## config.mk

```make
export PLATFORM = asap7
export DESIGN_NAME = mem_port_arbiter
export DESIGN_NICKNAME = d
export VERILOG_FILES = /design/src/rtl/mem_port_arbiter_pkg.sv /design/src/rtl/mem_arb_picker.sv /design/src/rtl/mem_port_arbiter.sv
export SDC_FILE = /design/constraint.sdc
export NUM_CORES = 1
export LEC_CHECK = 0
export ABC_AREA = 0
export BUFFER_PORTS_ARGS = -buffer_cell BUFx3_ASAP7_75t_R
export CORE_MARGIN = 2.5
export CORE_UTILIZATION = 50
export CORNER = BC
export CTS_BUF_LIST = BUFx4_ASAP7_75t_R BUFx8_ASAP7_75t_R BUFx16f_ASAP7_75t_R
export DETAILED_ROUTE_END_ITERATION = 16
export GPL_ROUTABILITY_DRIVEN = 0
export PLACE_DENSITY_LB_ADDON = 0.08
export REMOVE_ABC_BUFFERS = 1
export SYNTH_ARGS = -nofsm -noshare
export SYNTH_HDL_FRONTEND = slang
export SYNTH_SLANG_ARGS = --single-unit
```

## constraint.sdc

```tcl
# times in ps, capacitances in fF
create_clock -name clock -period 235 [get_ports clock]
set_input_delay 0 -clock clock [delete_from_list [all_inputs] [get_ports clock]]
set_output_delay 0 -clock clock [all_outputs]
set_load 1 [all_outputs]
```

## src/rtl/mem_port_arbiter_pkg.sv

```systemverilog
// Shared types for the memory port arbiter.
//   regval_t        : 32-bit core register/word value
//   mem_req_e       : requester identity (none, fetch, data read, data write)
//   mem_arb_state_e : arbiter transaction state
package mem_port_arbiter_pkg;

   typedef logic [31:0] regval_t;

   typedef enum logic [1:0] {
      REQ_NONE,
      REQ_FETCH,
      REQ_READ,
      REQ_WRITE
   } mem_req_e;

   typedef enum logic [1:0] {
      IDLE,
      READ,
      WRITE,
      DONE
   } mem_arb_state_e;

endpackage

```

## src/rtl/mem_arb_picker.sv

```systemverilog
// Combinational grant selection for the memory port arbiter.
// Build option: MEM_ARB_ROUND_ROBIN_EN
//   defined   : round-robin over fetch -> read -> write, starting after last_owner_i
//   undefined : fixed priority write > read > fetch (last_owner_i ignored)
// Ports:
//   fetch_en_i, read_en_i, write_en_i : pending requests
//   last_owner_i                      : owner of the most recent completed transaction
//   winner_o                          : selected requester, REQ_NONE when nothing pending
module mem_arb_picker
   import mem_port_arbiter_pkg::*;
(
   input  logic     fetch_en_i,
   input  logic     read_en_i,
   input  logic     write_en_i,
   input  mem_req_e last_owner_i,
   output mem_req_e winner_o
);

`ifdef MEM_ARB_ROUND_ROBIN_EN
   // Search order rotates so the requester after the last owner is tried first.
   always_comb begin
      winner_o = REQ_NONE;
      unique case (last_owner_i)
         REQ_FETCH: begin
            if (read_en_i)       winner_o = REQ_READ;
            else if (write_en_i) winner_o = REQ_WRITE;
            else if (fetch_en_i) winner_o = REQ_FETCH;
         end
         REQ_READ: begin
            if (write_en_i)      winner_o = REQ_WRITE;
            else if (fetch_en_i) winner_o = REQ_FETCH;
            else if (read_en_i)  winner_o = REQ_READ;
         end
         default: begin
            if (fetch_en_i)      winner_o = REQ_FETCH;
            else if (read_en_i)  winner_o = REQ_READ;
            else if (write_en_i) winner_o = REQ_WRITE;
         end
      endcase
   end
`else
   logic unused_last_owner;
   assign unused_last_owner = ^last_owner_i;

   always_comb begin
      winner_o = REQ_NONE;
      if (write_en_i)      winner_o = REQ_WRITE;
      else if (read_en_i)  winner_o = REQ_READ;
      else if (fetch_en_i) winner_o = REQ_FETCH;
   end
`endif

endmodule

```

## src/rtl/mem_port_arbiter.sv

```systemverilog
// Shares one memory-bridge master between instruction fetch, data read and
// data write channels. One transaction in flight; results return only to the
// granted requester as a one-cycle valid/done pulse.
// Build option: MEM_ARB_ROUND_ROBIN_EN selects round-robin arbitration
// (see mem_arb_picker); default is fixed priority write > read > fetch.
// Ports:
//   clock, reset_n                      : clock, async active-low reset
//   i_addr_enable/i_addr -> i_data_valid/i_data : fetch channel
//   r_addr_enable/r_addr -> r_data_valid/r_data : data read channel
//   w_addr_enable/w_addr/w_data -> w_done       : data write channel
//   mem_address, mem_read_n, mem_write_n, mem_write_data : registered bridge outputs
//   mem_read_data, mem_data_ready_n, mem_data_written_n  : bridge responses
//
// state | meaning
// IDLE  | no transaction; arbitrate among enables
// READ  | read strobe low, waiting for mem_data_ready_n
// WRITE | write strobe low, waiting for mem_data_written_n
// DONE  | owner's valid/done pulse is high this cycle
module mem_port_arbiter
   import mem_port_arbiter_pkg::*;
#(
   parameter int ADDR_WIDTH = 25
) (
   input  logic                  clock,
   input  logic                  reset_n,
   input  logic                  i_addr_enable,
   input  regval_t               i_addr,
   output logic                  i_data_valid,
   output regval_t               i_data,
   input  logic                  r_addr_enable,
   input  regval_t               r_addr,
   output logic                  r_data_valid,
   output regval_t               r_data,
   input  logic                  w_addr_enable,
   input  regval_t               w_addr,
   input  regval_t               w_data,
   output logic                  w_done,
   output logic [ADDR_WIDTH-1:0] mem_address,
   output logic                  mem_read_n,
   output logic                  mem_write_n,
   output regval_t               mem_write_data,
   input  regval_t               mem_read_data,
   input  logic                  mem_data_ready_n,
   input  logic                  mem_data_written_n
);

   mem_arb_state_e          state_q, state_d;
   mem_req_e                owner_q, owner_d;
   mem_req_e                last_owner_q, last_owner_d;
   mem_req_e                winner;
   logic                    armed_q, armed_d;
   logic [ADDR_WIDTH-1:0]   mem_address_q, mem_address_d;
   logic                    mem_read_n_q, mem_read_n_d;
   logic                    mem_write_n_q, mem_write_n_d;
   regval_t                 mem_write_data_q, mem_write_data_d;
   regval_t                 i_data_q, i_data_d;
   regval_t                 r_data_q, r_data_d;
   logic                    i_valid_q, i_valid_d;
   logic                    r_valid_q, r_valid_d;
   logic                    w_done_q, w_done_d;

   // Only the low ADDR_WIDTH bits of the core addresses reach the bridge.
   logic unused_addr_bits;
   assign unused_addr_bits = ^{i_addr, r_addr, w_addr};

   function automatic logic [ADDR_WIDTH-1:0] word_addr(input logic [ADDR_WIDTH-1:0] a);
      return a & ~(ADDR_WIDTH'(3));
   endfunction

   mem_arb_picker u_picker (
      .fetch_en_i   (i_addr_enable),
      .read_en_i    (r_addr_enable),
      .write_en_i   (w_addr_enable),
      .last_owner_i (last_owner_q),
      .winner_o     (winner)
   );

   always_comb begin
      state_d          = state_q;
      owner_d          = owner_q;
      last_owner_d     = last_owner_q;
      armed_d          = armed_q;
      mem_address_d    = mem_address_q;
      mem_read_n_d     = mem_read_n_q;
      mem_write_n_d    = mem_write_n_q;
      mem_write_data_d = mem_write_data_q;
      i_data_d         = i_data_q;
      r_data_d         = r_data_q;
      i_valid_d        = 1'b0;
      r_valid_d        = 1'b0;
      w_done_d         = 1'b0;

      unique case (state_q)
         IDLE: begin
            armed_d = 1'b0;
            owner_d = winner;
            unique case (winner)
               REQ_FETCH: begin
                  mem_address_d = word_addr(i_addr[ADDR_WIDTH-1:0]);
                  mem_read_n_d  = 1'b0;
                  state_d       = READ;
               end
               REQ_READ: begin
                  mem_address_d = word_addr(r_addr[ADDR_WIDTH-1:0]);
                  mem_read_n_d  = 1'b0;
                  state_d       = READ;
               end
               REQ_WRITE: begin
                  mem_address_d    = word_addr(w_addr[ADDR_WIDTH-1:0]);
                  mem_write_data_d = w_data;
                  mem_write_n_d    = 1'b0;
                  state_d          = WRITE;
               end
               default: ;
            endcase
         end
         // Completion is only honoured once the strobe has been low for a full
         // cycle, which guarantees the bridge a minimum two-cycle strobe.
         READ: begin
            armed_d = 1'b1;
            if (armed_q && !mem_data_ready_n) begin
               mem_read_n_d = 1'b1;
               if (owner_q == REQ_FETCH) begin
                  i_data_d  = mem_read_data;
                  i_valid_d = 1'b1;
               end else begin
                  r_data_d  = mem_read_data;
                  r_valid_d = 1'b1;
               end
               state_d = DONE;
            end
         end
         WRITE: begin
            armed_d = 1'b1;
            if (armed_q && !mem_data_written_n) begin
               mem_write_n_d = 1'b1;
               w_done_d      = 1'b1;
               state_d       = DONE;
            end
         end
         DONE: begin
            last_owner_d = owner_q;
            state_d      = IDLE;
         end
         default: state_d = IDLE;
      endcase
   end

   always_ff @(posedge clock or negedge reset_n) begin
      if (!reset_n) begin
         state_q          <= IDLE;
         owner_q          <= REQ_NONE;
         last_owner_q     <= REQ_WRITE;
         armed_q          <= 1'b0;
         mem_address_q    <= '0;
         mem_read_n_q     <= 1'b1;
         mem_write_n_q    <= 1'b1;
         mem_write_data_q <= '0;
         i_data_q         <= '0;
         r_data_q         <= '0;
         i_valid_q        <= 1'b0;
         r_valid_q        <= 1'b0;
         w_done_q         <= 1'b0;
      end else begin
         state_q          <= state_d;
         owner_q          <= owner_d;
         last_owner_q     <= last_owner_d;
         armed_q          <= armed_d;
         mem_address_q    <= mem_address_d;
         mem_read_n_q     <= mem_read_n_d;
         mem_write_n_q    <= mem_write_n_d;
         mem_write_data_q <= mem_write_data_d;
         i_data_q         <= i_data_d;
         r_data_q         <= r_data_d;
         i_valid_q        <= i_valid_d;
         r_valid_q        <= r_valid_d;
         w_done_q         <= w_done_d;
      end
   end

   assign mem_address    = mem_address_q;
   assign mem_read_n     = mem_read_n_q;
   assign mem_write_n    = mem_write_n_q;
   assign mem_write_data = mem_write_data_q;
   assign i_data         = i_data_q;
   assign r_data         = r_data_q;
   assign i_data_valid   = i_valid_q;
   assign r_data_valid   = r_valid_q;
   assign w_done         = w_done_q;

endmodule

```

# Word level (Yosys, flattened, before mapping)
# Index checks and enable logic that the tools add are counted.
# W data, S select, Z words.
dict set report totals {
  reg_bits 131
  input_bits 167
  output_inout_bits 126
  elab_cells 66
}
dict set report op_classes {
  n_eq_ne 12
  n_mux 23
  bitwise 1
  n_reduce_logical 18
}
# op n
set ops {}
lappend ops {{$pmux W25 S3} 1}
lappend ops {{$reduce_and A3 Y1} 5}
lappend ops {{$mux W1} 13}
lappend ops {{$eq A2 B2 Y1 const B} 4}
lappend ops {{$mux W2} 4}
lappend ops {{$pmux W2 S4} 1}
lappend ops {{$eq A2 B1 Y1 const B} 3}
lappend ops {{$ne A2 B2 Y1 const B} 3}
lappend ops {{$pmux W1 S2} 3}
lappend ops {{$reduce_bool A2 Y1} 3}
lappend ops {{$pmux W2 S2} 1}
lappend ops {{$reduce_and A2 Y1} 2}
lappend ops {{$reduce_or A2 Y1} 2}
lappend ops {{$ne A3 B2 Y1 const B} 1}
lappend ops {{$reduce_bool A3 Y1} 1}
lappend ops {{$logic_and A1 B1 Y1} 2}
lappend ops {{$logic_not A1 Y1} 2}
lappend ops {{$logic_not A2 Y1} 1}
lappend ops {{$ne A2 B1 Y1 const B} 1}
lappend ops {{$not A1 Y1} 1}

# Logic depth before layout (Yosys ltp)
# Gate-level depths: netlist of run 1.
dict set report logic_depth {
  depth_word 7
  depth_mapped 6
  ltp_nobuf 4
}

# By module
# From an unflattened synthesis of run 1, not the netlist that was laid out.
dict set report hier_totals {
  cells_unflattened 643
  hier_area_um2 90.629
}
# mod n_inst cells_each area_each_um2 seq_area_each_um2
set by_module_without_submodules {}
lappend by_module_without_submodules {mem_port_arbiter 1 640 90.381 49.659}
lappend by_module_without_submodules {mem_arb_picker 1 3 0.248 0.000}

# Worst setup path before layout of run 1
# No wires, ideal clock.
dict set report synth_timing {
  kind {reg2reg}
  startpoint {reg armed_q}
  endpoint {reg i_data_q[0], in the netlist i_data[0]}
  setup_time_ps 14.6
  arrival_ps 169.2
  required_ps 220.4
  setup_slack_ps 51.2
  path_stages_with_launch 6
  path_buffers 1
  synth_period_minus_slack_ps 183.8
  cell_sequence {DFFASRHQNx1 OR2x2 OR5x2 INVx3 BUFx3 AO21x2}
}
dict set report synth_between {
  elab_chain_len 2
}
# item line
set synth_rtl {}
lappend synth_rtl {{start: declaration} mem_port_arbiter.sv:51} ;# logic armed_q, armed_d;
lappend synth_rtl {{start signal: assignment} mem_port_arbiter.sv:168} ;# armed_q <= armed_d;
lappend synth_rtl {{$logic_and A1 B1 Y1} mem_port_arbiter.sv:121} ;# if (armed_q && !mem_data_ready_n) begin
lappend synth_rtl {{$reduce_and A3 Y1 (no source line)} n/a}
lappend synth_rtl {{end signal: assignment} mem_port_arbiter.sv:173} ;# i_data_q <= i_data_d;
lappend synth_rtl {{end: declaration} mem_port_arbiter.sv:56} ;# regval_t i_data_q, i_data_d;
# No other way between the ends.
# A chain may end at the register's enable or synchronous reset.

# Worst setup path in the final report of run 1
dict set report layout_timing {
  startpoint {reg state_q[1]}
  endpoint {reg mem_address_q[15], in the netlist mem_address[15]}
}
dict set report layout_between {
  elab_chain_len 2
}
# item line
set layout_rtl {}
lappend layout_rtl {{start: declaration} mem_port_arbiter.sv:47} ;# mem_arb_state_e state_q, state_d;
lappend layout_rtl {{start signal: assignment} mem_port_arbiter.sv:165} ;# state_q <= state_d;
lappend layout_rtl {{$logic_not A2 Y1} mem_port_arbiter.sv:93} ;# unique case (state_q)
lappend layout_rtl {{$reduce_and A2 Y1 (no source line)} n/a}
lappend layout_rtl {{end signal: assignment} mem_port_arbiter.sv:169} ;# mem_address_q <= mem_address_d;
lappend layout_rtl {{end: declaration} mem_port_arbiter.sv:52} ;# logic [ADDR_WIDTH-1:0] mem_address_q, mem_address_d;
# No other way between the ends.

==> metrics.md, run 1 <==
| Metric | Value |
|---|---|
| Run status | `finished with violations` |
| Violated checks | `hold timing, setup timing` |
| Power dissipated by switching net loads | `1.76 mW` |
| Worst path max stage delay | `63 ps` |
| Max stage delay cell, worst path | `DFFASRHQNx1_ASAP7_75t_R` |
| Number of buffer and inverter stages on the critical path | `2` |
| Pin count of the biggest net entering global routing | `49` |
| Nets | `1729` |
| Detail Route Antenna Nets | `0` |
| Count of standard-cell rows | `49` |
| Switching portion of total power | `32.3%` |
| Setup crit end kind | `flop` |
| Worst path required time | `296 ps` |
| Buffers on Ports | `263` |
| Total length of routed M4 wires | `570 um` |
| Reg2Reg Setup Slack | `-1 ps` |
| VDD IR-drop max | `10300 uV` |
| Sequential-to-total area share from yosys stat | `53.8%` |
| Class of the worst hold path | `in -> reg` |
| Share of the synthesized area in the top cell type | `53.8%` |
| Flop and latch count out of synthesis | `129` |
| Die Wd | `18.5 um` |
| Total cell area at the placement stage | `121 um^2` |
| Max Cap Violations | `0` |
| Area of the mapped netlist | `91.0 um^2` |
| Post-Layout Inst Area | `165 um^2` |
| Top cells by count, synth | `INVx1_ASAP7_75t_R (153), DFFASRHQNx1_ASAP7_75t_R (129), AO21x1_ASAP7_75t_R (67), AND2x2_ASAP7_75t_R (64), NAND2x1_ASAP7_75t_R (51)` |
| Critical path data arrival time | `297 ps` |
| Power per Cell Area | `33200 nW/um^2` |
| Syn. warnings | `1` |
| Cells along the critical path | `AND2x2 > AND2x2 > OA211x2 > BUFx2 > AOI21x1 > BUFx2` |
| Worst-case clock buffer depth | `2` |
| DIE HEIGHT | `18.5 um` |
| Leading post-synthesis cells by cell area | `DFFASRHQNx1_ASAP7_75t_R (54%), INVx1_ASAP7_75t_R (7.4%), AO21x1_ASAP7_75t_R (6.4%)` |
| Vias in the first global route | `8015` |
| Placed Instances | `1126` |
| Length of routed wiring on M2 | `999 um` |
| Minimum clock period after layout | `236 ps` |
| Worst-case hold slack | `-14.3 ps` |
| Post-route fraction of the period consumed by the critical path | `100%` |
| Internal cell power | `3.70 mW` |
| Fraction of power consumed by combinational cells | `49.9%` |
| Library cell occupying the most area in the post-synthesis netlist | `DFFASRHQNx1_ASAP7_75t_R` |
| Slack of the critical path | `-0.972 ps` |
| Clock network fraction of total power | `21.2%` |
| Worst Clk Skew | `4.76 ps` |
| Total chip power | `5.47 mW` |
| Total vias in the final route | `10200` |
| Crit path kind | `reg -> reg` |
| Post-CTS Setup Repair Bufs | `0` |
| Ys async rst share | `100%` |
| Cell class contributing the biggest share of worst-path delay | `simple AND/OR/NAND/NOR gates` |
| Worst-margin pin slew | `185 ps` |
| Post-CTS clock slew at the launch and capture registers of the worst setup and hold paths | `11 ps` |
| Residual overflow from global routing | `0` |
| Initial standard-cell utilization of the core | `51.1%` |
| Wire per inst | `2.22 um` |
| Clock tree from TritonCTS | `done` |
| IO Pins | `293` |
| Worst setup slack after placement | `39.0 ps` |
| Post-Syn Instances | `662` |
| Final setup violation count | `1` |
| Post-CTS resize count | `0` |
| Slew Limit Headroom | `42.1%` |
| Detailed placer's ending HPWL | `1950 um` |
| Flip-flop and latch area | `48.9 um^2` |
| Hold-fix buffers, CTS | `234` |
| Startpoint type of the worst setup path | `flop` |
| Area of the core | `178 um^2` |
| Final core utilization | `92.6%` |
| Number of buffers created by CTS | `17` |
| Slew Limit Fails | `0` |
| Number of hold violations in the final report | `41` |
| Area of the die | `342 um^2` |
| Average instance area after synthesis | `0.137 um^2` |
| First-iteration detailed-routing DRC count | `189` |
| Critical Path Fanout Max | `23` |
| Multi-input gate area in the final layout | `31.8 um^2` |
| CTS sink cnt | `129` |
| Diodes inserted | `0` |
| Post-synthesis to final-layout area growth | `81.2%` |
| Post-synth top flop | `DFFASRHQNx1_ASAP7_75t_R` |
| Post-detailed-route DRC marker count | `0` |
| Reg power frac | `28.9%` |
| M3 wire length | `1950 um` |
| Accumulated negative setup slack | `-0.972 ps` |
| Vias per std cell | `6.12` |
| Combined global-route utilization of all metal layers | `10.5%` |
| Count of unique library cells instantiated by Yosys | `23` |
| Iteration count of the initial detailed-routing pass | `4` |
| Post-route non-filler standard cell count | `1673` |
| Clock latency on the worst-skew pair | `77 ps` |
| Clk Tree Root Cell | `BUFx4_ASAP7_75t_R` |
| Share of cells above drive strength 1 | `62.1%` |
| Final wirelength | `3720 um` |
| Timing-limited maximum frequency | `4.24 GHz` |
| Global-route wire length before repair | `4530 um` |
| Layout fillers | `496` |
| Total leakage power | `90.2 nW` |
| Most common cell in the synthesized netlist | `INVx1_ASAP7_75t_R` |
| Number of levels in the clock H-tree | `4` |
sequential cells by signal, summed over array words and instances (netlist names), 2 cells and up:
| register | cells |
|---|---|
| mem_write_data | 32 |
| owner_q | 2 |
| i_data | 32 |
| state_q | 2 |
| mem_address | 23 |
| r_data | 32 |
layout by cell type (no fill, tap or decap), types with 4 or more instances in the layout:
cell and count:
AND2x2_ASAP7_75t_R 64, INVx3_ASAP7_75t_R 5, OR2x2_ASAP7_75t_R 4, OA21x2_ASAP7_75t_R 28
BUFx2_ASAP7_75t_R 515, AO21x2_ASAP7_75t_R 30, AO21x1_ASAP7_75t_R 67, TIEHIx1_ASAP7_75t_R 129
NAND2x1_ASAP7_75t_R 51, OA211x2_ASAP7_75t_R 24, BUFx3_ASAP7_75t_R 275, BUFx16f_ASAP7_75t_R 16
DFFASRHQNx1_ASAP7_75t_R 129, AND3x1_ASAP7_75t_R 33, INVx5_ASAP7_75t_R 4, AOI21x1_ASAP7_75t_R 25
INVx1_ASAP7_75t_R 153
power by group through the flow:
stage / clock (mW) / sequential (mW) / combinational (mW)
2_1_floorplan: 0 / 1.55 / 1.15
3_5_place_dp: 0 / 1.57 / 2.01
4_1_cts: 1.15 / 1.56 / 2.26
5_1_grt: 1.19 / 1.59 / 2.82
6_report: 1.16 / 1.58 / 2.73
3_3_place_gp: 0 / 1.56 / 2.00
final timing paths:
path | to | startpoint | depth (start not counted)
setup / recovery | mem_address[15] | state_q[1] | 6
hold / removal | mem_address[6] | i_addr[6] | 7
setup reg to reg | mem_address[15] | state_q[1] | 6
hold reg to reg | armed_q | armed_q | 1
max in group asynchronous | mem_address[11] | reset_n | 8
min in group asynchronous | owner_q[1] | reset_n | 8
cell type report:
cell class,count,area share (%)
repair buffers,793,37.7
flip-flops and latches,129,29.7
multi-input cells,335,19.3
inverters,155,4.14
tie cells,131,3.48
clock buffers,20,3.41
well taps,98,1.73
clock inverters,12,0.619
worst min-delay path: cells and delay by family:
kind	cells	cell delay (ps)
buf+inv	4	38
compound gates	3	36
logic make-up after synthesis:
group / Yosys count / synth area share [%]
other: 2 / 0.0962
buffers and inverters: 196 / 11.2
and+or+nand+nor: 161 / 15.7
AOI/OAI and AO/OA: 174 / 19.2
DFF: 129 / 53.8
per-layer routing:
metal	vias up	track usage, %	share of wire, %
M2	5318	19.6	27
M7	-	0	0
M1	3709	-	-
M4	176	6.31	15
M6	0	0	0
M5	0	5.13	5.5
M3	1041	20.7	52
Note: power is estimated with default switching activity, not from simulation.
==> run 2, diff against run 1 <==
- CORE_UTILIZATION: 50 -> 35
==> run 2 against run 1 <==
The flow finishes with violations (hold timing). Non-clock buffer count increased by 8. Clock power about the same. Global-route usage decreased by 2.9 points. Setup slack improved by 11 ps. Register-to-register slack improved by 11 ps. Combinational power decreased by 7%. Sequential power about the same.
==> metrics.md, run 2 (synthesis results as in run 1) <==
| Metric | Value |
|---|---|
| Final wirelength | `3130 um (-16%)` |
| Vias in the first global route | `7607 (-5.1%)` |
| Vias per std cell | `5.49 (-10%)` |
| Class of the worst hold path | `in -> reg` |
| Accumulated negative setup slack | `0 ps (+0.972 ps)` |
| Count of standard-cell rows | `58 (+18%)` |
| Worst setup slack after placement | `37.0 ps (-2.06 ps)` |
| Post-route fraction of the period consumed by the critical path | `95.9% (-4.5 points)` |
| Residual overflow from global routing | `0 (unchanged)` |
| Diodes inserted | `0 (unchanged)` |
| Placed Instances | `1145 (+1.7%)` |
| Post-Layout Inst Area | `166 um^2 (+0.92%)` |
| M3 wire length | `1450 um (-26%)` |
| Hold-fix buffers, CTS | `238 (+1.7%)` |
| Slack of the critical path | `9.66 ps (+10.6 ps)` |
| Post-detailed-route DRC marker count | `0 (unchanged)` |
| Iteration count of the initial detailed-routing pass | `4 (unchanged)` |
| Critical path data arrival time | `288 ps (-9 ps)` |
| Pin count of the biggest net entering global routing | `47 (-4.1%)` |
| Detail Route Antenna Nets | `0 (unchanged)` |
| Total cell area at the placement stage | `121 um^2 (+0.65%)` |
| Clk Tree Root Cell | `BUFx4_ASAP7_75t_R` |
| Nets | `1737 (+0.46%)` |
| Initial standard-cell utilization of the core | `36.2% (-15 points)` |
| Post-CTS Setup Repair Bufs | `0 (unchanged)` |
| Post-synthesis to final-layout area growth | `82.8%` |
| CTS sink cnt | `129 (unchanged)` |
| Max stage delay cell, worst path | `DFFASRHQNx1_ASAP7_75t_R` |
| Crit path kind | `reg -> reg` |
| Total leakage power | `90.8 nW (+0.74%)` |
| Worst Clk Skew | `4.68 ps (-0.0805 ps)` |
| Cells along the critical path | `AND2x2 > AND2x2 > OA211x2 > BUFx2 > AOI21x1 > BUFx2` |
| Max Cap Violations | `0 (unchanged)` |
| VDD IR-drop max | `12500 uV (+22%)` |
| Worst-case clock buffer depth | `2 (unchanged)` |
| Die Wd | `21.1 um (+14%)` |
| Commonest non-fill, non-tap cell in the layout | `BUFx2_ASAP7_75t_R` |
| Power per Cell Area | `31500 nW/um^2 (-5.0%)` |
| Total length of routed M4 wires | `435 um (-24%)` |
| Number of hold violations in the final report | `45 (+9.8%)` |
| Area of the die | `446 um^2 (+31%)` |
| Area of the core | `251 um^2 (+41%)` |
| Final setup violation count | `0 (-1)` |
| IO Pins | `293 (unchanged)` |
| Post-route non-filler standard cell count | `1699 (+1.6%)` |
| Share of cells above drive strength 1 | `62.3% (+0.19 points)` |
| Post-CTS resize count | `0 (unchanged)` |
| Combined global-route utilization of all metal layers | `7.61% (-2.9 points)` |
| Minimum clock period after layout | `225 ps (-10.6 ps)` |
| Clock latency on the worst-skew pair | `78 ps (about the same)` |
| Wire per inst | `1.84 um (-17%)` |
| DIE HEIGHT | `21.1 um (+14%)` |
| Total vias in the final route | `9324 (-9.0%)` |
| Unrepaired setup endpoints after global routing | `no` |
| Number of levels in the clock H-tree | `4 (unchanged)` |
| Buffers on Ports | `263 (unchanged)` |
| Slew Limit Headroom | `41.3% (-0.77 points)` |
| Detailed placer's ending HPWL | `2080 um (+6.7%)` |
| Run status | `finished with violations` |
| First-iteration detailed-routing DRC count | `156 (-17%)` |
| Worst path required time | `297 ps (about the same)` |
| Worst-case hold slack | `-36.5 ps (-22.1 ps)` |
| Setup crit end kind | `flop` |
| Critical Path Fanout Max | `23 (unchanged)` |
| Post-CTS clock slew at the launch and capture registers of the worst setup and hold paths | `10 ps (about the same)` |
| Worst-margin pin slew | `188 ps (+2.47 ps)` |
| Startpoint type of the worst setup path | `flop` |
| Timing-limited maximum frequency | `4.44 GHz (+4.7%)` |
| Worst path max stage delay | `63 ps (about the same)` |
| Most frequent cells in the layout | `BUFx2_ASAP7_75t_R (522), BUFx3_ASAP7_75t_R (273), INVx1_ASAP7_75t_R (153), DFFASRHQNx1_ASAP7_75t_R (129), TIEHIx1_ASAP7_75t_R (129)` |
| Global-route wire length before repair | `4300 um (-5.0%)` |
| Slew Limit Fails | `0 (unchanged)` |
| Violated checks | `hold timing` |
| Length of routed wiring on M2 | `1030 um (+2.8%)` |
| Number of buffers created by CTS | `17 (unchanged)` |
| Clock tree from TritonCTS | `done` |
==> run 2: changes by cell type in the layout (fill, tap and decap cells not counted) <==
cell / delta
BUFx2_ASAP7_75t_R: +7
BUFx6f_ASAP7_75t_R: +3
BUFx3_ASAP7_75t_R: -2
INVx3_ASAP7_75t_R: -2
INVx5_ASAP7_75t_R: +2
BUFx4_ASAP7_75t_R: -1
BUFx8_ASAP7_75t_R: -1
CKINVDCx6p67_ASAP7_75t_R: +1
INVx4_ASAP7_75t_R: +1
==> run 2: cell type report <==
cell class,instances,area [um^2]
fill,1400,84.9
timing repair buffer,801,62.8
sequential,129,48.9
multi-input combinational,335,31.8
inverter,155,6.82
tie,131,5.73
clock buffer,18,5.34
tap,116,3.38
clock inverter,14,1.52
==> run 2: power by group <==
part	total [mW]	switching [mW]	internal, mW
Sequential	1.55	0.175	1.38
Clock	1.16	0.443	0.713
Combinational	2.53	1.01	1.52
==> run 2: routing by layer <==
layer	vias to the layer above	part of all wire (%)	global-route usage (%)
M7	-	0	0
M1	3725	-	-
M6	0	0	0
M4	167	14	5.75
M5	4	7.1	3.86
M2	4909	33	14.5
M3	519	46	13.7
==> run 2: critical path: cells and delay by family, from the launching register on <==
family | cells | cell delay [ps]
and+or+nand+nor | 2 | 66
DFF | 1 | 63
AOI/OAI and AO/OA | 2 | 47
buffers and inverters | 2 | 29
==> run 2: stage by stage <==
stage / hold WS (ps) / utilization [%] / power, mW
5_1_grt: -38.0 / 66.2 / 5.45
2_1_floorplan: -25.8 / - / 2.70
3_3_place_gp: 11.7 / 48.3 / 3.60
4_1_cts: -57.4 / 58.0 / 5.01
6_report: -36.5 / 66.2 / 5.24
3_5_place_dp: 12.7 / 48.3 / 3.60
==> run 2: path summary, 6_finish.rpt <==
| check | to | cells after the start | slack [ps] | start |
|---|---|---|---|---|
| max reg2reg | mem_address[7] | 6 | 10 | state_q[0] |
| max in group asynchronous | i_data[4] | 8 | 129 | reset_n |
| min in group asynchronous | mem_write_data[3] | 7 | 3 | reset_n |
| min | mem_address[10] | 5 | -36 | i_addr[10] |
| min reg2reg | mem_address[8] | 1 | 40 | mem_address[8] |
| max | mem_address[7] | 6 | 10 | state_q[0] |
==> run 3, diff against run 2 <==
==> constraint.sdc (replaced) <==
# times in ps, capacitances in fF
create_clock -name clock -period 235 [get_ports clock]
set_input_delay 35.25 -clock clock [delete_from_list [all_inputs] [get_ports clock]]
set_output_delay 35.25 -clock clock [all_outputs]
set_load 1 [all_outputs]
==> run 3 against run 2 <==
The flow now finishes without violations. Critical path depth is 1 lower. Final cell count decreased by 16%. Global-route usage hardly changed. Non-clock buffer count down 273. Clock-buffer cell count is 1 lower. Wire length decreased by 11%. Hold slack improved by 39 ps. Register-to-register slack better by 9.7 ps. Combinational power decreased by 12%. Critical path type unchanged. Largest power group unchanged.
==> metrics.md, run 3 (synthesis results as in run 1) <==
| Metric | Value |
|---|---|
| Slew Limit Headroom | `67.7% (+26 points)` |
| Residual overflow from global routing | `0 (unchanged)` |
| Slew Limit Fails | `0 (unchanged)` |
| Total chip power | `4.89 mW (-6.7%)` |
| Number of buffers created by CTS | `17 (unchanged)` |
| Nets | `1464 (-16%)` |
| M3 wire length | `1210 um (-16%)` |
| Vias in the first global route | `7772 (+2.2%)` |
| Wire per inst | `1.97 um (+6.7%)` |
| Clock tree from TritonCTS | `done` |
| Count of standard-cell rows | `58 (unchanged)` |
| Number of buffer and inverter stages on the critical path | `2 (unchanged)` |
| Worst hold start | `mem_read_data[16]` |
| Fraction of power consumed by combinational cells | `45.6% (-2.7 points)` |
| Minimum clock period after layout | `216 ps (-9.70 ps)` |
| Worst-case hold slack | `2.68 ps (+39.2 ps)` |
| VDD IR-drop max | `11800 uV (-5.4%)` |
| Max Cap Violations | `0 (unchanged)` |
| CP Launch Point | `armed_q` |
| Worst path required time | `296 ps (about the same)` |
| Setup crit end kind | `flop` |
| First-iteration detailed-routing DRC count | `108 (-31%)` |
| Hold-fix buffers, CTS | `237 (-0.42%)` |
| Pin count of the biggest net entering global routing | `50 (+6.4%)` |
| Clock network fraction of total power | `22.7% (+0.6 points)` |
| Critical Path Fanout Max | `33 (+43%)` |
| Total leakage power | `77.4 nW (-15%)` |
| Worst Clk Skew | `4.24 ps (-0.432 ps)` |
| Detailed placer's ending HPWL | `2060 um (-1.0%)` |
| Worst path max stage delay | `50 ps (-13 ps)` |
| Unrepaired setup endpoints after global routing | `no` |
| Share of cells above drive strength 1 | `54.4% (-7.9 points)` |
| Post-route fraction of the period consumed by the critical path | `91.8% (-4.1 points)` |
| Power dissipated by switching net loads | `1.52 mW (-6.9%)` |
| Die Wd | `21.1 um (unchanged)` |
| Detail Route Antenna Nets | `0 (unchanged)` |
| Reg power frac | `31.8% (+2.2 points)` |
| Post-synthesis to final-layout area growth | `60.5%` |
| Post-CTS clock slew at the launch and capture registers of the worst setup and hold paths | `11 ps (about the same)` |
| Startpoint type of the worst setup path | `flop` |
| Length of routed wiring on M2 | `975 um (-5.1%)` |
| Clk Tree Root Cell | `BUFx4_ASAP7_75t_R` |
| Combined global-route utilization of all metal layers | `7.57% (-0.040 points)` |
| Global-route wire length before repair | `4290 um (-0.33%)` |
| Crit path kind | `reg -> reg` |
| Switching portion of total power | `31.1% (-0.079 points)` |
| Cells along the critical path | `OR2x2 > OR5x2 > INVx3 > AO21x2 > BUFx2` |
| Buffers on Ports | `263 (unchanged)` |
| Critical path data arrival time | `277 ps (-11 ps)` |
| Number of hold violations in the final report | `0 (-100%)` |
| Clock latency on the worst-skew pair | `77 ps (about the same)` |
| DIE HEIGHT | `21.1 um (unchanged)` |
| Area of the die | `446 um^2 (unchanged)` |
| Commonest non-fill, non-tap cell in the layout | `BUFx3_ASAP7_75t_R` |
| Post-route non-filler standard cell count | `1424 (-16%)` |
| Final setup violation count | `0 (unchanged)` |
| CTS sink cnt | `129 (unchanged)` |
| Timing-limited maximum frequency | `4.64 GHz (+4.5%)` |
| Worst-case clock buffer depth | `2 (unchanged)` |
| Total length of routed M4 wires | `399 um (-8.3%)` |
| Worst-margin pin slew | `103 ps (-84.3 ps)` |
| Run status | `completed` |
| Class of the worst hold path | `in -> reg` |
| Initial standard-cell utilization of the core | `36.2% (unchanged)` |
| Diodes inserted | `0 (unchanged)` |
| Most frequent cells in the layout | `BUFx3_ASAP7_75t_R (275), BUFx2_ASAP7_75t_R (249), INVx1_ASAP7_75t_R (153), DFFASRHQNx1_ASAP7_75t_R (129), TIEHIx1_ASAP7_75t_R (129)` |
| Max stage delay cell, worst path | `DFFASRHQNx1_ASAP7_75t_R` |
| Placed Instances | `1145 (unchanged)` |
| Post-detailed-route DRC marker count | `0 (unchanged)` |
| Post-CTS resize count | `0 (unchanged)` |
| Final wirelength | `2800 um (-11%)` |
| Power per Cell Area | `33500 nW/um^2 (+6.3%)` |
| Area of the core | `251 um^2 (unchanged)` |
| IO Pins | `293 (unchanged)` |
| Internal cell power | `3.37 mW (-6.6%)` |
| Number of levels in the clock H-tree | `4 (unchanged)` |
| Launch instance of the worst register-to-register path | `armed_q` |
| Total vias in the final route | `8033 (-14%)` |
| Post-CTS Setup Repair Bufs | `0 (unchanged)` |
| Iteration count of the initial detailed-routing pass | `3 (-1)` |
| Accumulated negative setup slack | `0 ps (unchanged)` |
| Cell class contributing the biggest share of worst-path delay | `simple AND/OR/NAND/NOR gates` |
| Vias per std cell | `5.64 (+2.8%)` |
-- run 3: final cells by class --
class | count | area, um^2
clock buffer | 17 | 5.23
multi-input combinational | 335 | 31.8
clock inverter | 13 | 1.30
tap | 116 | 3.38
sequential | 129 | 48.9
timing repair buffer | 528 | 42.8
fill | 1442 | 105
tie | 131 | 5.73
inverter | 155 | 6.82
-- run 3: per-layer routing --
metal | track usage (%) | vias up
M2 | 14.4 | 4226
M1 | - | 3177
M3 | 13.8 | 469
M7 | 0 | -
M6 | 0 | 0
M4 | 5.53 | 159
M5 | 3.82 | 2
-- run 3: final timing paths --
kind                       slack [ps]             end  cells past startpoint
min                                 3      r_data[16]                      5
min in group asynchronous          10    r_data_valid                      5
min reg2reg                        39  mem_address[9]                      1
max                                19       i_data[4]                      5
max reg2reg                        19       i_data[4]                      5
max in group asynchronous         149      mem_read_n                      5
-- run 3: power by group through the flow --
| stage | Sequential, mW | Combinational, mW | Clock [mW] |
|---|---|---|---|
| 2_1_floorplan | 1.55 | 1.15 | 0 |
| 3_3_place_gp | 1.57 | 2.02 | 0 |
| 3_5_place_dp | 1.57 | 2.03 | 0 |
| 4_1_cts | 1.55 | 2.26 | 1.13 |
| 5_1_grt | 1.58 | 2.37 | 1.16 |
| 6_report | 1.55 | 2.23 | 1.11 |
-- run 3: stage by stage --
stage | utilization, % | area [um^2] | worst slack [ps]
global route | 58.1 | 146 | 9.83
CTS | 57.8 | 145 | 20.1
detailed placement | 48.3 | 121 | 34.9
global placement | 48.3 | 121 | 35.5
floorplan | - | 93.2 | -38.1
finish | 58.1 | 146 | 19.4
-- run 3: worst register-to-register path: cells and delay by family, from the launching register on --
family / cells / stage delay (ps)
AOI/OAI and AO/OA: 1 / 43
buffers and inverters: 2 / 39
DFF: 1 / 50
and+or+nand+nor: 2 / 68
